File: src/rtl/frame_stream_gen.sv
// Replays a stored frame from synchronous pixel memory as a vsync/href/clken pixel stream.
// Latency: post_* outputs and frame_done trail the internal timing/rd_en by 2 cycles.
// Backpressure: none; start is ignored unless idle, continuous chains frames back to back.
module frame_stream_gen #(
    parameter int IMG_W       = 32,
    parameter int IMG_H       = 32,
    parameter int H_BLANK     = 8,
    parameter int VSYNC_LINES = 2,
    parameter int V_BACK      = 2,
    parameter int V_FRONT     = 2,
    parameter int ADDR_W      = 10
) (
    input  logic              clk,
    input  logic              rst_n,
    input  logic              start,
    input  logic              continuous,
    output logic              rd_en,
    output logic [ADDR_W-1:0] rd_addr,
    input  logic [23:0]       rd_data,
    output logic              post_frame_vsync,
    output logic              post_frame_href,
    output logic              post_frame_clken,
    output logic [23:0]       post_img_Bit,
    output logic              busy,
    output logic              frame_done
);
    localparam logic [15:0] LINE_LAST = 16'(IMG_W + H_BLANK - 1);
    localparam logic [15:0] ACT_W     = 16'(IMG_W);

    typedef enum logic [2:0] {IDLE, VSYNC, VBACK, ACTIVE, VFRONT} state_t;

    state_t      state;
    logic [15:0] h_cnt;
    logic [15:0] v_cnt;
    logic [15:0] h_nxt;
    logic [15:0] state_lines;
    logic        line_end;
    logic        state_end;
    logic        frame_end;
    logic        frame_start;
    logic        int_vsync;
    logic        vsync_d1;
    logic        href_d1;
    logic        done_d1;

    assign line_end    = (h_cnt == LINE_LAST);
    assign h_nxt       = line_end ? 16'd0 : h_cnt + 16'd1;
    assign state_end   = line_end && (v_cnt == state_lines - 16'd1);
    assign frame_end   = state_end && ((state == VFRONT) || ((state == ACTIVE) && (V_FRONT == 0)));
    assign frame_start = ((state == IDLE) && start) || (frame_end && continuous);

    always_comb begin
        state_lines = 16'd1;
        case (state)
            VSYNC:   state_lines = 16'(VSYNC_LINES);
            VBACK:   state_lines = 16'(V_BACK);
            ACTIVE:  state_lines = 16'(IMG_H);
            VFRONT:  state_lines = 16'(V_FRONT);
            default: state_lines = 16'd1;
        endcase
    end

    // int_vsync and rd_en are loaded with the decode of the position being entered,
    // so they always describe the current h_cnt/v_cnt position.
    always_ff @(posedge clk or negedge rst_n) begin
        if (!rst_n) begin
            state     <= IDLE;
            h_cnt     <= '0;
            v_cnt     <= '0;
            int_vsync <= 1'b0;
            rd_en     <= 1'b0;
        end else if (state == IDLE) begin
            h_cnt     <= '0;
            v_cnt     <= '0;
            int_vsync <= start;
            rd_en     <= 1'b0;
            if (start) state <= VSYNC;
        end else begin
            h_cnt <= h_nxt;
            if (!state_end) begin
                if (line_end) v_cnt <= v_cnt + 16'd1;
                int_vsync <= (state == VSYNC);
                rd_en     <= (state == ACTIVE) && (h_nxt < ACT_W);
            end else begin
                v_cnt     <= '0;
                int_vsync <= 1'b0;
                rd_en     <= 1'b0;
                case (state)
                    VSYNC: begin
                        state <= (V_BACK > 0) ? VBACK : ACTIVE;
                        rd_en <= (V_BACK == 0);
                    end
                    VBACK: begin
                        state <= ACTIVE;
                        rd_en <= 1'b1;
                    end
                    default: begin
                        if ((state == ACTIVE) && (V_FRONT > 0)) begin
                            state <= VFRONT;
                        end else if (continuous) begin
                            state     <= VSYNC;
                            int_vsync <= 1'b1;
                        end else begin
                            state <= IDLE;
                        end
                    end
                endcase
            end
        end
    end

    always_ff @(posedge clk or negedge rst_n) begin
        if (!rst_n) begin
            rd_addr <= '0;
        end else if (frame_start) begin
            rd_addr <= '0;
        end else if (rd_en) begin
            rd_addr <= rd_addr + ADDR_W'(1);
        end
    end

    // Two-stage alignment: stage 1 waits for memory data, stage 2 drives the stream.
    always_ff @(posedge clk or negedge rst_n) begin
        if (!rst_n) begin
            vsync_d1         <= 1'b0;
            href_d1          <= 1'b0;
            done_d1          <= 1'b0;
            post_frame_vsync <= 1'b0;
            post_frame_href  <= 1'b0;
            post_frame_clken <= 1'b0;
            post_img_Bit     <= 24'd0;
            frame_done       <= 1'b0;
            busy             <= 1'b0;
        end else begin
            vsync_d1         <= int_vsync;
            href_d1          <= rd_en;
            done_d1          <= frame_end;
            post_frame_vsync <= vsync_d1;
            post_frame_href  <= href_d1;
            post_frame_clken <= href_d1;
            post_img_Bit     <= href_d1 ? rd_data : 24'd0;
            frame_done       <= done_d1;
            busy             <= (state != IDLE) || start || done_d1;
        end
    end
endmodule

File: config.mk
export PLATFORM = asap7
export DESIGN_NAME = frame_stream_gen
export DESIGN_NICKNAME = d
export VERILOG_FILES = /design/src/rtl/frame_stream_gen.sv
export SDC_FILE = /design/constraint.sdc
export NUM_CORES = 1
export LEC_CHECK = 0
export ABC_CLOCK_PERIOD_IN_PS = 720
export BUFFER_PORTS_ARGS = -buffer_cell BUFx2_ASAP7_75t_R
export CAP_MARGIN = 25
export CORE_AREA = 1 1 16.1 16.3
export CORNER = TC
export DETAILED_ROUTE_END_ITERATION = 7
export DIE_AREA = 0 0 17.1 17.3
export PLACE_DENSITY = 0.45
export SLEW_MARGIN = 20
export SYNTH_ARGS = -nofsm -noshare
export SYNTH_HDL_FRONTEND = slang
export SYNTH_SLANG_ARGS = --single-unit
File: constraint.sdc
# times in ps, capacitances in fF
create_clock -name clk -period 720 [get_ports clk]
set_input_delay 0 -clock clk [delete_from_list [all_inputs] [get_ports clk]]
set_output_delay 0 -clock clk [all_outputs]
set_load 1 [all_outputs]
* Word level (Yosys, flattened, before mapping) *
Cells that the tools add are included.

word-level totals
  output and inout port bits = 40
  register bits after elaboration = 78
  word-level logic and storage cells = 65

cells by class
  multiplexer cells = 23
  magnitude comparators = 1
  reductions and logical operators = 16
  eq/ne operators = 7
  $add $sub $neg = 4

operator list
  kind                     count
  $mux W16                 5
  $add A16 B1 Y16 const B  2
  $mux W24                 1
  $mux W10                 2
  $eq A16 B16 Y1           1
  $eq A16 B6 Y1 const B    1
  $lt A16 B6 Y1 const B    1
  $sub A16 B1 Y16 const B  1
  $mux W3                  4
  $pmux W6 S2              1
  $add A10 B1 Y10 const B  1
  $mux W1                  9
  $eq A3 B2 Y1 const B     2
  $pmux W3 S2              1
  $reduce_bool A3 Y1       2
  $logic_and A1 B1 Y1      5
  $reduce_bool A2 Y1       2
  $eq A3 B1 Y1 const B     1
  $eq A3 B3 Y1 const B     1
  $logic_not A3 Y1         1
  $logic_or A1 B1 Y1       3
  $reduce_or A3 Y1         1
  $ne A2 B2 Y1 const B     1
  $reduce_and A2 Y1        1
  $reduce_or A2 Y1         1

* Depth between registers and ports, before layout *
Gate-level depths: netlist of the first run.

  word-level depth = 10
  gate-level depth with buffers = 8

* Worst setup path after synthesis of the first run *
Ideal clock, no wire load.

  kind = reg2reg
  start = reg h_cnt[0]
  end = reg h_cnt[14]
  cell stages (with the launch flop) = 9
  setup slack = 360.3 ps
  clock period less this slack = 359.7 ps
  arrival = 339.9 ps
  buffers on the path = 2
  library setup time = 19.9 ps
  path through = DFFASRHQNx1 > OR5x1 > BUFx3 > OR5x1 > BUFx6f > OR3x1 > OR3x1 > NAND2x1 > OA211x2

between the ends
  word-level cells in the longest chain between the ends = 3
  elaborated cells on any way between the ends = 4
  those cells by class = add/sub (1); eq/ne (1); mux (2)

ends and longest elaborated chain
  what                                              line    text
  start, declared                                   33      logic [15:0] h_cnt;
  start signal, assigned                            79      h_cnt <= h_nxt;
  $add A16 B1 Y16 or $eq A16 B6 Y1 (tied branches)  47, 46
  $mux W16 (*)                                      47      assign h_nxt = line_end ? 16'd0 : h_cnt + 16'd1;
  $mux W16 (*)                                      72      end else if (state == IDLE) begin

Every way passes the cells marked *; elsewhere a longest branch is shown, timed or not.
A chain may end at the register's enable or synchronous reset.

* Final worst setup path of the first run *
  start = reg h_cnt[0]
  end = reg rd_addr[1]

between the ends
  word-level cells in the longest chain between the ends = 6
  elaborated cells on any way between the ends = 7
  those cells by class = eq/ne (1); mux (1); reduce/logical (5)

ends and longest elaborated chain
  what                                            line  text
  $eq A16 B6 Y1 (*)                               46    assign line_end = (h_cnt == LINE_LAST);
  $logic_and A1 B1 Y1 (*)                         48    assign state_end = line_end && (v_cnt == state_lines - 16'd1);
  $logic_and A1 B1 Y1 (*)                         49    assign frame_end = state_end && ((state == VFRONT) || ((state == ACTIVE) && (V_FRONT == 0)));
  $logic_and A1 B1 Y1 (*)                         50    assign frame_start = ((state == IDLE) && start) || (frame_end && continuous);
  $logic_or A1 B1 Y1 (*)                          50
  $mux W10 or $reduce_bool A2 Y1 (tied branches)  --
  end signal, assigned                            118   rd_addr <= rd_addr + ADDR_W'(1);
  end, declared                                   18    output logic [ADDR_W-1:0] rd_addr,

Marked as above.

==> results.rst, run 1 <==
.. list-table::
   :header-rows: 1

   * - Metric
     - Value
   * - Number of cells upsized or downsized after cts
     - 0
   * - Routed length per instance
     - 1.51 um
   * - Via-to-Cell Ratio
     - 5.49
   * - Worst-path cell chain
     - NOR3x1 -> AND5x1 -> AND5x1 -> AND4x1 -> AO22x1 -> NOR2x1
   * - Fin worst setup slack
     - 313 ps
   * - Top post-synthesis cells by area
     - DFFASRHQNx1_ASAP7_75t_R (53%), AND2x2_ASAP7_75t_R (6.7%), XNOR2x2_ASAP7_75t_R (5.2%)
   * - Hold_ws
     - -0.858 ps
   * - Number of failing setup endpoints in the final timing report
     - 0
   * - Reg-to-reg slack, setup
     - 313 ps
   * - Initial DRC Count
     - 63
   * - Total via count after detailed routing
     - 3942
   * - Post-layout utilization of the core
     - 0.330
   * - Synth warn
     - 1
   * - Average cell area after synthesis
     - 0.154 um^2
   * - Share of Yosys cell area claimed by the top area cell type
     - 0.530
   * - Most frequent standard cell in the layout excluding fill and tap cells
     - BUFx2_ASAP7_75t_R
   * - Distinct cell type count of the synthesized netlist
     - 32
   * - Worst Path Max Fanout
     - 11
   * - Kind of start point of the critical path
     - flip-flop
   * - Leading register cell type out of synthesis
     - DFFASRHQNx1_ASAP7_75t_R
   * - Total number of nets in the final design
     - 629
   * - Die outline area
     - 296 um^2
   * - Share of cells above drive strength 1
     - 0.436
   * - Combined area of all synthesized cells
     - 55.8 um^2
   * - Leakage Power
     - 62.2 nW
   * - Period utilisation layout
     - 0.565
   * - Async SR Flop Fraction
     - 1.00
   * - Worst-case clock buffer depth
     - 2
   * - Pwr dens
     - 2450 nW/um^2
   * - Worst hold path type
     - input pin to async pin
   * - Critical path endpoint category
     - flip-flop
   * - MaxCap Viol Count
     - 0
   * - Slowest stage cell, crit path
     - DFFASRHQNx1_ASAP7_75t_R
   * - Clock period minus worst slack
     - 407 ps
   * - Number of synthesized register bits
     - 78
   * - Violated checks
     - negative hold slack
   * - Final hold violation count
     - 8
   * - Number of instances in the synthesized netlist
     - 363
   * - Result of the run
     - complete, but fails checks
   * - Post-route setup TNS
     - 0 ps
   * - Antenna diodes
     - 0
   * - Clk root buf
     - BUFx4_ASAP7_75t_R
   * - Clock latency reported for the late side of the worst-skew pair
     - 66 ps
   * - Number of design rule violations left after detail routing
     - 0
   * - Overall overflow remaining after global route
     - 0
   * - Routability-driven placement congestion ratio
     - 0.513
   * - Place WS
     - 319 ps
   * - Post-CTS clock slew at the launch and capture registers of the worst setup and hold paths
     - 27 ps
   * - TritonCTS Buffers
     - 9
   * - Maximum level of the CTS H-tree
     - 3
   * - Top cell type by total area after synthesis
     - DFFASRHQNx1_ASAP7_75t_R
   * - Startpoint of the worst register-to-register path
     - h_cnt[0]
   * - Height of the chip
     - 17.3 um
   * - Worst setup path class
     - flip-flop to flip-flop
   * - Number of buffers added on ports
     - 67
   * - Most used cells in the layout excluding fill and tap cells
     - BUFx2_ASAP7_75t_R (166), DFFASRHQNx1_ASAP7_75t_R (78), TIEHIx1_ASAP7_75t_R (78)
   * - Core area
     - 228 um^2
   * - Sequential share of the synthesized area
     - 0.530
   * - Maximum number of pins on one net before global-route repair
     - 53
   * - Area growth from synthesis to final layout
     - 34.7%
   * - Data required, critical path
     - 776 ps
   * - Quantity of hold-fixing buffers added after cts
     - 88
   * - Die boundary width
     - 17.1 um
   * - RSZ-0062 raised after global routing
     - no
   * - IR Drop Worst-Case VDD
     - 716 uV
   * - Number of routed nets with antenna violations
     - 0
   * - DRT Pass-1 Iters
     - 3
   * - Post-CTS Setup Repair Bufs
     - 0
   * - Data arrival time of the critical path
     - 463 ps
   * - Peak per-stage delay on the critical path
     - 83 ps
   * - I/O pin cnt
     - 68
   * - Maximum clock frequency
     - 2.46 GHz
   * - Fill cell instance count of the final layout
     - 1070
   * - Slew headroom
     - 0.422
   * - Post-route clock skew
     - 5.07 ps
   * - Number of cell instances on the worst register-to-register path
     - 6
   * - Effective utilization at floorplan
     - 0.245
   * - Total global routing track utilization
     - 0.0456
   * - Std-Cell Rows
     - 56
   * - Critical R2R Capture
     - rd_addr[1]
   * - Total Routed Length
     - 1080 um
   * - Number of global-route vias before repair
     - 3796
   * - CTS tree
     - done
   * - Critical path's most frequent cell
     - AND5x1_ASAP7_75t_R
   * - Num Clock Sinks
     - 78
   * - Worst-margin pin slew
     - 185 ps
   * - Half-perimeter wire length after placement
     - 723 um
   * - Global-route wire length before repair
     - 1800 um
   * - Fin. max-slew vios
     - 0
## cell usage after synthesis (5+ instances only)
master,number
AND2x2_ASAP7_75t_R,43
INVx1_ASAP7_75t_R,55
NOR3x1_ASAP7_75t_R,7
BUFx2_ASAP7_75t_R,12
OR2x2_ASAP7_75t_R,9
NAND2x1_ASAP7_75t_R,14
DFFASRHQNx1_ASAP7_75t_R,78
OR4x1_ASAP7_75t_R,7
AND4x1_ASAP7_75t_R,7
AO21x1_ASAP7_75t_R,7
OAI21x1_ASAP7_75t_R,10
AND3x1_ASAP7_75t_R,24
NOR2x1_ASAP7_75t_R,15
AO22x1_ASAP7_75t_R,5
XNOR2x2_ASAP7_75t_R,18
AOI21x1_ASAP7_75t_R,5
OR3x1_ASAP7_75t_R,17
## flip-flops by register name (all words and copies together) (netlist names)
register,flops
rd_en,1
int_vsync,1
busy,1
frame_done,1
post_img_Bit,24
vsync_d1,1
state,3
rd_addr,10
post_frame_vsync,1
post_frame_clken,1
done_d1,1
h_cnt,16
v_cnt,16
href_d1,1
## cell type report
cell class / count / area, um^2 / share of cell area
Tap cell: 112 / 3.27 / 0.0434
Multi-Input combinational cell: 212 / 22.4 / 0.298
Timing Repair Buffer: 167 / 12.2 / 0.162
Clock buffer: 13 / 1.65 / 0.0219
Inverter: 55 / 2.41 / 0.0320
Tie cell: 78 / 3.41 / 0.0454
Clock inverter: 3 / 0.292 / 0.00388
Sequential cell: 78 / 29.6 / 0.393
## kinds of logic (layout without fill, tap and decap cells)
logic type	Yosys count	after routing	share of synthesized area
AND/OR/NAND/NOR	153	153	0.260
flip-flops	78	78	0.530
buffers and inverters	72	238	0.0677
AO/OA/AOI/OAI	36	36	0.0765
XOR/XNOR	22	22	0.0632
adder cells (fa/ha/maj)	1	1	0.00235
other	1	78	0.000784
## per-layer routing
metal  vias up  GRT usage  share of wire  routed length (um)
M7           -          0              0                   0
M4          27     0.0177          0.057                  62
M5           0     0.0123          0.020                  22
M6           0          0              0                   0
M2        2202      0.104           0.44                 474
M1        1569          -              -                   -
M3         144     0.0888           0.48                 523
## power breakdown
group | switching (mW) | leakage [nW] | internal, mW
registers | 0 | 12.2 | 0.0778
clock network | 0.0468 | 2.46 | 0.0445
logic | 0.00787 | 47.6 | 0.00718
## worst max-delay path: cells and delay by family (launching register included)
family | cells | cell delay (ps)
simple gates | 5 | 229
compound gates | 1 | 83
flops | 1 | 83
## per-stage QoR
stage	area, um^2	power, mW	cells
2_1_floorplan	59.2	0.0833	440
3_3_place_gp	66.0	0.0887	603
3_5_place_dp	66.0	0.0886	603
4_1_cts	74.4	0.185	707
5_1_grt	75.2	0.192	718
6_report	75.2	0.184	718
## worst max-delay path by stage
| stage | from | to |
|---|---|---|
| 5_1_grt | h_cnt[1] | rd_addr[4] |
| 2_1_floorplan | h_cnt[0] | h_cnt[14] |
| 4_1_cts | h_cnt[0] | rd_addr[1] |
| 6_report | h_cnt[0] | rd_addr[1] |
| 3_5_place_dp | h_cnt[0] | rd_addr[3] |
| 3_3_place_gp | h_cnt[0] | rd_addr[6] |
No activity file was read; power rests on OpenSTA's default activity.
==> run 2: changes to the inputs <==
--- a/config.mk
+++ b/config.mk
@@ -5,7 +5,7 @@
 export SDC_FILE = /design/constraint.sdc
 export NUM_CORES = 1
 export LEC_CHECK = 0
-export ABC_CLOCK_PERIOD_IN_PS = 720
+export ABC_CLOCK_PERIOD_IN_PS = 415
 export BUFFER_PORTS_ARGS = -buffer_cell BUFx2_ASAP7_75t_R
 export CAP_MARGIN = 25
 export CORE_AREA = 1 1 16.1 16.3
==> constraint.sdc (replaced) <==
# times in ps, capacitances in fF
create_clock -name clk -period 415 [get_ports clk]
set_input_delay 0 -clock clk [delete_from_list [all_inputs] [get_ports clk]]
set_output_delay 0 -clock clk [all_outputs]
set_load 1 [all_outputs]
==> run 2 against run 1 <==
The flow now finishes without violations. Final cell count increased by 1.1%. Combinational power increased by 75%. Critical path depth stayed put. Sequential cell count stayed put. Register-to-register slack got worse by 260 ps. Final area increased by 1.1%. Largest cell class unchanged.
==> results.rst, run 2 (synthesis results as in run 1) <==
.. list-table::
   :header-rows: 1

   * - Metric
     - Value
   * - Result of the run
     - finished clean
   * - Number of failing setup endpoints in the final timing report
     - 0
   * - Die boundary width
     - 17.1 um
   * - Peak per-stage delay on the critical path
     - 84 ps
   * - Maximum number of pins on one net before global-route repair
     - 41
   * - Routability-driven placement congestion ratio
     - 0.514
   * - Number of buffers added on ports
     - 67
   * - Worst-path cell chain
     - OR5x1 -> OR5x1 -> OR3x1 -> OR3x1 -> NAND2x1 -> OA211x2
   * - Global-route wire length before repair
     - 1850 um
   * - Die outline area
     - 296 um^2
   * - Post-CTS Setup Repair Bufs
     - 0
   * - Worst-case clock buffer depth
     - 2
   * - FF/Latch Area
     - 29.6 um^2
   * - Leakage Power
     - 63.7 nW
   * - Num Clock Sinks
     - 78
   * - Critical path endpoint category
     - flip-flop
   * - Kind of start point of the critical path
     - flip-flop
   * - Worst hold path type
     - input pin to async pin
   * - Largest regs
     - post_img_Bit (24), h_cnt (16), v_cnt (16)
   * - Fin. max-slew vios
     - 0
   * - TritonCTS Buffers
     - 9
   * - Overall overflow remaining after global route
     - 0
   * - Clock period minus worst slack
     - 361 ps
   * - Total Routed Length
     - 1120 um
   * - Total global routing track utilization
     - 0.0476
   * - Worst setup path class
     - flip-flop to flip-flop
   * - Std-Cell Rows
     - 56
   * - Worst-margin pin slew
     - 187 ps
   * - Post-CTS clock slew at the launch and capture registers of the worst setup and hold paths
     - 27 ps
   * - DRT Pass-1 Iters
     - 3
   * - Area growth from synthesis to final layout
     - 36.2%
   * - Slowest stage cell, crit path
     - DFFASRHQNx1_ASAP7_75t_R
   * - Final hold violation count
     - 0
   * - Clk root buf
     - BUFx4_ASAP7_75t_R
   * - Maximum clock frequency
     - 2.77 GHz
   * - Via-to-Cell Ratio
     - 5.61
   * - Effective utilization at floorplan
     - 0.245
   * - Place WS
     - 56.7 ps
   * - Period utilisation layout
     - 0.870
   * - Antenna diodes
     - 0
   * - Most frequent standard cell in the layout excluding fill and tap cells
     - BUFx2_ASAP7_75t_R
   * - Core area
     - 228 um^2
   * - Share of cells above drive strength 1
     - 0.443
   * - Data arrival time of the critical path
     - 409 ps
   * - Register with the most flip-flops
     - post_img_Bit
   * - Startpoint of the worst register-to-register path
     - h_cnt[0]
   * - IR Drop Worst-Case VDD
     - 1210 uV
   * - Total via count after detailed routing
     - 4076
   * - CTS tree
     - done
   * - Pwr dens
     - 4100 nW/um^2
   * - Total number of nets in the final design
     - 637
   * - Data required, critical path
     - 463 ps
   * - Initial DRC Count
     - 75
   * - Number of global-route vias before repair
     - 3879
   * - Post-route setup TNS
     - 0 ps
   * - Maximum level of the CTS H-tree
     - 3
   * - Worst Path Max Fanout
     - 7
   * - Post-route clock skew
     - 4.58 ps
   * - Largest delay contributor family on the critical path
     - simple AND/OR/NAND/NOR gates
   * - Slew headroom
     - 0.416
   * - Max reg flops
     - 24
   * - Number of cell instances on the worst register-to-register path
     - 6
   * - Clock latency reported for the late side of the worst-skew pair
     - 65 ps
   * - Critical R2R Capture
     - h_cnt[14]
   * - Routed length per instance
     - 1.54 um
   * - Number of routed nets with antenna violations
     - 0
   * - Most used cells in the layout excluding fill and tap cells
     - BUFx2_ASAP7_75t_R (167), DFFASRHQNx1_ASAP7_75t_R (78), TIEHIx1_ASAP7_75t_R (78)
   * - Half-perimeter wire length after placement
     - 758 um
   * - Height of the chip
     - 17.3 um
   * - I/O pin cnt
     - 68
   * - Fin worst setup slack
     - 53.8 ps
   * - MaxCap Viol Count
     - 0
   * - Fill cell instance count of the final layout
     - 1082
   * - Number of design rule violations left after detail routing
     - 0
   * - Stages on the worst setup path
     - 6
   * - RSZ-0062 raised after global routing
     - no
   * - Buffering stage count on the worst path with inverters included
     - 0
   * - Reg-to-reg slack, setup
     - 54 ps
   * - Multi-input gate area in the final layout
     - 22.4 um^2
## run 2: changes by cell type in the layout (fill, tap and decap cells not counted)
cell / delta
BUFx3_ASAP7_75t_R: +6
BUFx8_ASAP7_75t_R: -3
INVx3_ASAP7_75t_R: +3
INVx5_ASAP7_75t_R: -2
BUFx10_ASAP7_75t_R: +1
BUFx2_ASAP7_75t_R: +1
BUFx6f_ASAP7_75t_R: +1
CKINVDCx6p67_ASAP7_75t_R: +1
INVx4_ASAP7_75t_R: -1
INVx6_ASAP7_75t_R: +1
## run 2: per-stage QoR
stage,hold WS (ps),std cells,power [mW],instance area (um^2),util
floorplan,-21.2,440,0.145,59.2,-
global placement,23.7,610,0.154,66.7,0.293
detailed placement,23.9,610,0.154,66.7,0.293
CTS,0.121,719,0.316,75.5,0.331
global route,0.203,726,0.326,76.0,0.334
finish,0.372,726,0.312,76.0,0.334
## run 2: how the worst max path moves through the flow
| stage | start | endpoint | slack (ps) |
|---|---|---|---|
| 2_1_floorplan | h_cnt[0] | h_cnt[14] | 55 |
| 3_3_place_gp | h_cnt[0] | h_cnt[14] | 60 |
| 3_5_place_dp | h_cnt[0] | rd_addr[7] | 57 |
| 4_1_cts | h_cnt[0] | rd_addr[7] | 54 |
| 5_1_grt | h_cnt[0] | rd_addr[7] | 42 |
| 6_report | h_cnt[0] | h_cnt[14] | 54 |
## run 2: worst min-delay path: cells and delay by family
kind	cells	cell delay [ps]
buffers and inverters	5	100
## run 2: what timing repair did
| item | CTS | global route |
|---|---|---|
| gates resized for setup | 0 | 0 |
| hold buffers | 93 | 7 |
| hold endpoints to repair | 67 | 7 |
## run 2: power by group
part	internal (mW)	total, mW	switching (mW)
Sequential	0.135	0.135	0
Clock	0.0661	0.151	0.0845
Combinational	0.0126	0.0264	0.0138
## run 2: layer usage
metal	wire length [um]	vias up	track usage
M2	493	2286	0.114
M5	24	0	0.0142
M7	0	-	0
M3	532	176	0.0916
M4	71	29	0.0132
M6	0	0	0
M1	-	1585	-
## run 2: final cells by class
| class | instances | share of cell area |
|---|---|---|
| well taps | 112 | 0.0430 |
| repair buffers | 175 | 0.170 |
| multi-input cells | 212 | 0.295 |
| clock inverters | 5 | 0.00901 |
| flip-flops and latches | 78 | 0.389 |
| tie cells | 78 | 0.0449 |
| inverters | 55 | 0.0316 |
| clock buffers | 11 | 0.0175 |
==> run 3: changes to the inputs <==
--- a/config.mk
+++ b/config.mk
@@ -10,6 +10,7 @@
 export CAP_MARGIN = 25
 export CORE_AREA = 1 1 16.1 16.3
 export CORNER = TC
+export CTS_BUF_LIST = BUFx4_ASAP7_75t_R BUFx8_ASAP7_75t_R BUFx16f_ASAP7_75t_R
 export DETAILED_ROUTE_END_ITERATION = 7
 export DIE_AREA = 0 0 17.1 17.3
 export PLACE_DENSITY = 0.45
==> constraint.sdc (replaced) <==
# times in ps, capacitances in fF
create_clock -name clk -period 415 [get_ports clk]
set_input_delay 83 -clock clk [delete_from_list [all_inputs] [get_ports clk]]
set_output_delay 83 -clock clk [all_outputs]
set_load 1 [all_outputs]
==> run 3 against run 2 <==
Maximum frequency fell by 0.21%. Clock power fell by 7%. Hold slack improved by 26 ps.
==> results.rst, run 3 (synthesis results as in run 1) <==
.. list-table::
   :header-rows: 1

   * - Metric
     - Value
   * - Number of global-route vias before repair
     - 3304
   * - Clk root buf
     - BUFx4_ASAP7_75t_R
   * - RSZ-0062 raised after global routing
     - no
   * - Maximum number of pins on one net before global-route repair
     - 59
   * - Worst setup path class
     - flip-flop to flip-flop
   * - Overall overflow remaining after global route
     - 0
   * - Worst-margin pin slew
     - 166 ps
   * - Fin. max-slew vios
     - 0
   * - Register with the most flip-flops
     - post_img_Bit
   * - Number of buffers added on ports
     - 67
   * - Post-route setup TNS
     - 0 ps
   * - Area growth from synthesis to final layout
     - 23.2%
   * - MaxCap Viol Count
     - 0
   * - Post-route clock skew
     - 4.69 ps
   * - Die boundary width
     - 17.1 um
   * - Quantity of hold-fixing buffers added after cts
     - 0
   * - Slew headroom
     - 0.482
   * - Num Clock Sinks
     - 78
   * - Max reg flops
     - 24
   * - Clock latency reported for the late side of the worst-skew pair
     - 66 ps
   * - Antenna diodes
     - 0
   * - Total global routing track utilization
     - 0.0439
   * - Final hold violation count
     - 0
   * - CTS tree
     - done
   * - FF/Latch Area
     - 29.6 um^2
   * - Worst Path Max Fanout
     - 7
   * - Period utilisation layout
     - 0.872
   * - Die outline area
     - 296 um^2
   * - Std-Cell Rows
     - 56
   * - Number of design rule violations left after detail routing
     - 0
   * - Number of cells upsized or downsized after cts
     - 0
   * - Kind of start point of the critical path
     - flip-flop
   * - Worst-case clock buffer depth
     - 2
   * - Number of routed nets with antenna violations
     - 0
   * - DRT Pass-1 Iters
     - 2
   * - Effective utilization at floorplan
     - 0.245
   * - Via-to-Cell Ratio
     - 5.75
   * - Multi-input gate area in the final layout
     - 22.4 um^2
   * - Maximum level of the CTS H-tree
     - 3
   * - Height of the chip
     - 17.3 um
   * - Pwr dens
     - 4210 nW/um^2
   * - Total number of nets in the final design
     - 537
   * - Result of the run
     - finished clean
   * - Critical path endpoint category
     - flip-flop
   * - Largest regs
     - post_img_Bit (24), h_cnt (16), v_cnt (16)
   * - Post-place instance area
     - 66.7 um^2
   * - Maximum clock frequency
     - 2.76 GHz
   * - I/O pin cnt
     - 68
   * - Layout Cell Area excl Fill
     - 68.8 um^2
   * - Routability-driven placement congestion ratio
     - 0.516
   * - Data arrival time of the critical path
     - 411 ps
   * - Clock period minus worst slack
     - 362 ps
   * - Worst hold path type
     - input pin to async pin
   * - Most used cells in the layout excluding fill and tap cells
     - DFFASRHQNx1_ASAP7_75t_R (78), TIEHIx1_ASAP7_75t_R (78), BUFx2_ASAP7_75t_R (67)
   * - Total via count after detailed routing
     - 3600
   * - Post-CTS Setup Repair Bufs
     - 0
   * - Post-CTS clock slew at the launch and capture registers of the worst setup and hold paths
     - 25 ps
   * - Fill cell instance count of the final layout
     - 1091
   * - IR Drop Worst-Case VDD
     - 929 uV
   * - Half-perimeter wire length after placement
     - 752 um
   * - Number of failing setup endpoints in the final timing report
     - 0
   * - Total Routed Length
     - 1040 um
   * - Initial DRC Count
     - 71
   * - TritonCTS Buffers
     - 9
   * - Global-route wire length before repair
     - 1680 um
   * - Leakage Power
     - 54.9 nW
   * - Routed length per instance
     - 1.66 um
   * - Data required, critical path
     - 464 ps
   * - Share of cells above drive strength 1
     - 0.335
   * - Core area
     - 228 um^2
## run 3: cell types whose count changed in the layout (fill, tap and decap cells not counted)
cell                      before  now
BUFx10_ASAP7_75t_R             2    0
BUFx2_ASAP7_75t_R            167   67
BUFx8_ASAP7_75t_R              0    1
INVx2_ASAP7_75t_R              0    1
INVx6_ASAP7_75t_R              1    0
CKINVDCx5p33_ASAP7_75t_R       0    1
## run 3: metrics by stage
stage | util | cells | hold slack (ps) | power, mW | setup slack, ps
5_1_grt | 0.302 | 626 | 24.2 | 0.303 | 40.9
6_report | 0.302 | 626 | 26.7 | 0.290 | 53.0
4_1_cts | 0.302 | 626 | 27.1 | 0.294 | 55.1
3_3_place_gp | 0.293 | 610 | 47.7 | 0.154 | 60.8
3_5_place_dp | 0.293 | 610 | 47.4 | 0.154 | 57.6
2_1_floorplan | - | 440 | 46.6 | 0.145 | 55.3
## run 3: critical path, cell delays in order (launching register included)
cell	delay, ps
DFFASRHQNx1_ASAP7_75t_R	83
OR5x1_ASAP7_75t_R	58
OR5x1_ASAP7_75t_R	74
OR3x1_ASAP7_75t_R	49
OR3x1_ASAP7_75t_R	38
NAND2x1_ASAP7_75t_R	12
OA211x2_ASAP7_75t_R	28
## run 3: area by class of cell
type,count,area share
Clock buffer,10,0.0159
Clock inverter,6,0.0138
Inverter,55,0.0350
Multi-Input combinational cell,212,0.326
Sequential cell,78,0.430
Tap cell,112,0.0475
Tie cell,78,0.0496
Timing Repair Buffer,75,0.0821
## run 3: final timing paths
| check | startpoint | end | slack, ps | depth (start not counted) |
|---|---|---|---|---|
| setup / recovery | h_cnt[0] | h_cnt[14] | 53 | 6 |
| setup reg to reg | h_cnt[0] | h_cnt[14] | 53 | 6 |
| hold / removal | rst_n | h_cnt[3] | 27 | 1 |
| max in group asynchronous | rst_n | rd_addr[2] | 282 | 2 |
| hold reg to reg | int_vsync | vsync_d1 | 46 | 1 |
| min in group clk | rd_data[19] | post_img_Bit[19] | 31 | 2 |
## run 3: routing by layer
layer  track usage  up-vias  wire length (um)
M7               0        -                 0
M6               0        0                 0
M5          0.0142        0                26
M4          0.0165       29                63
M3          0.0766      154               456
M2           0.110     2032               491
M1               -     1385                 -
## run 3: power by group
group | internal, mW | switching (mW) | total, mW
clock network | 0.0547 | 0.0858 | 0.140
logic | 0.00367 | 0.0107 | 0.0144
registers | 0.135 | 0 | 0.135
total | 0.193 | 0.0965 | 0.290
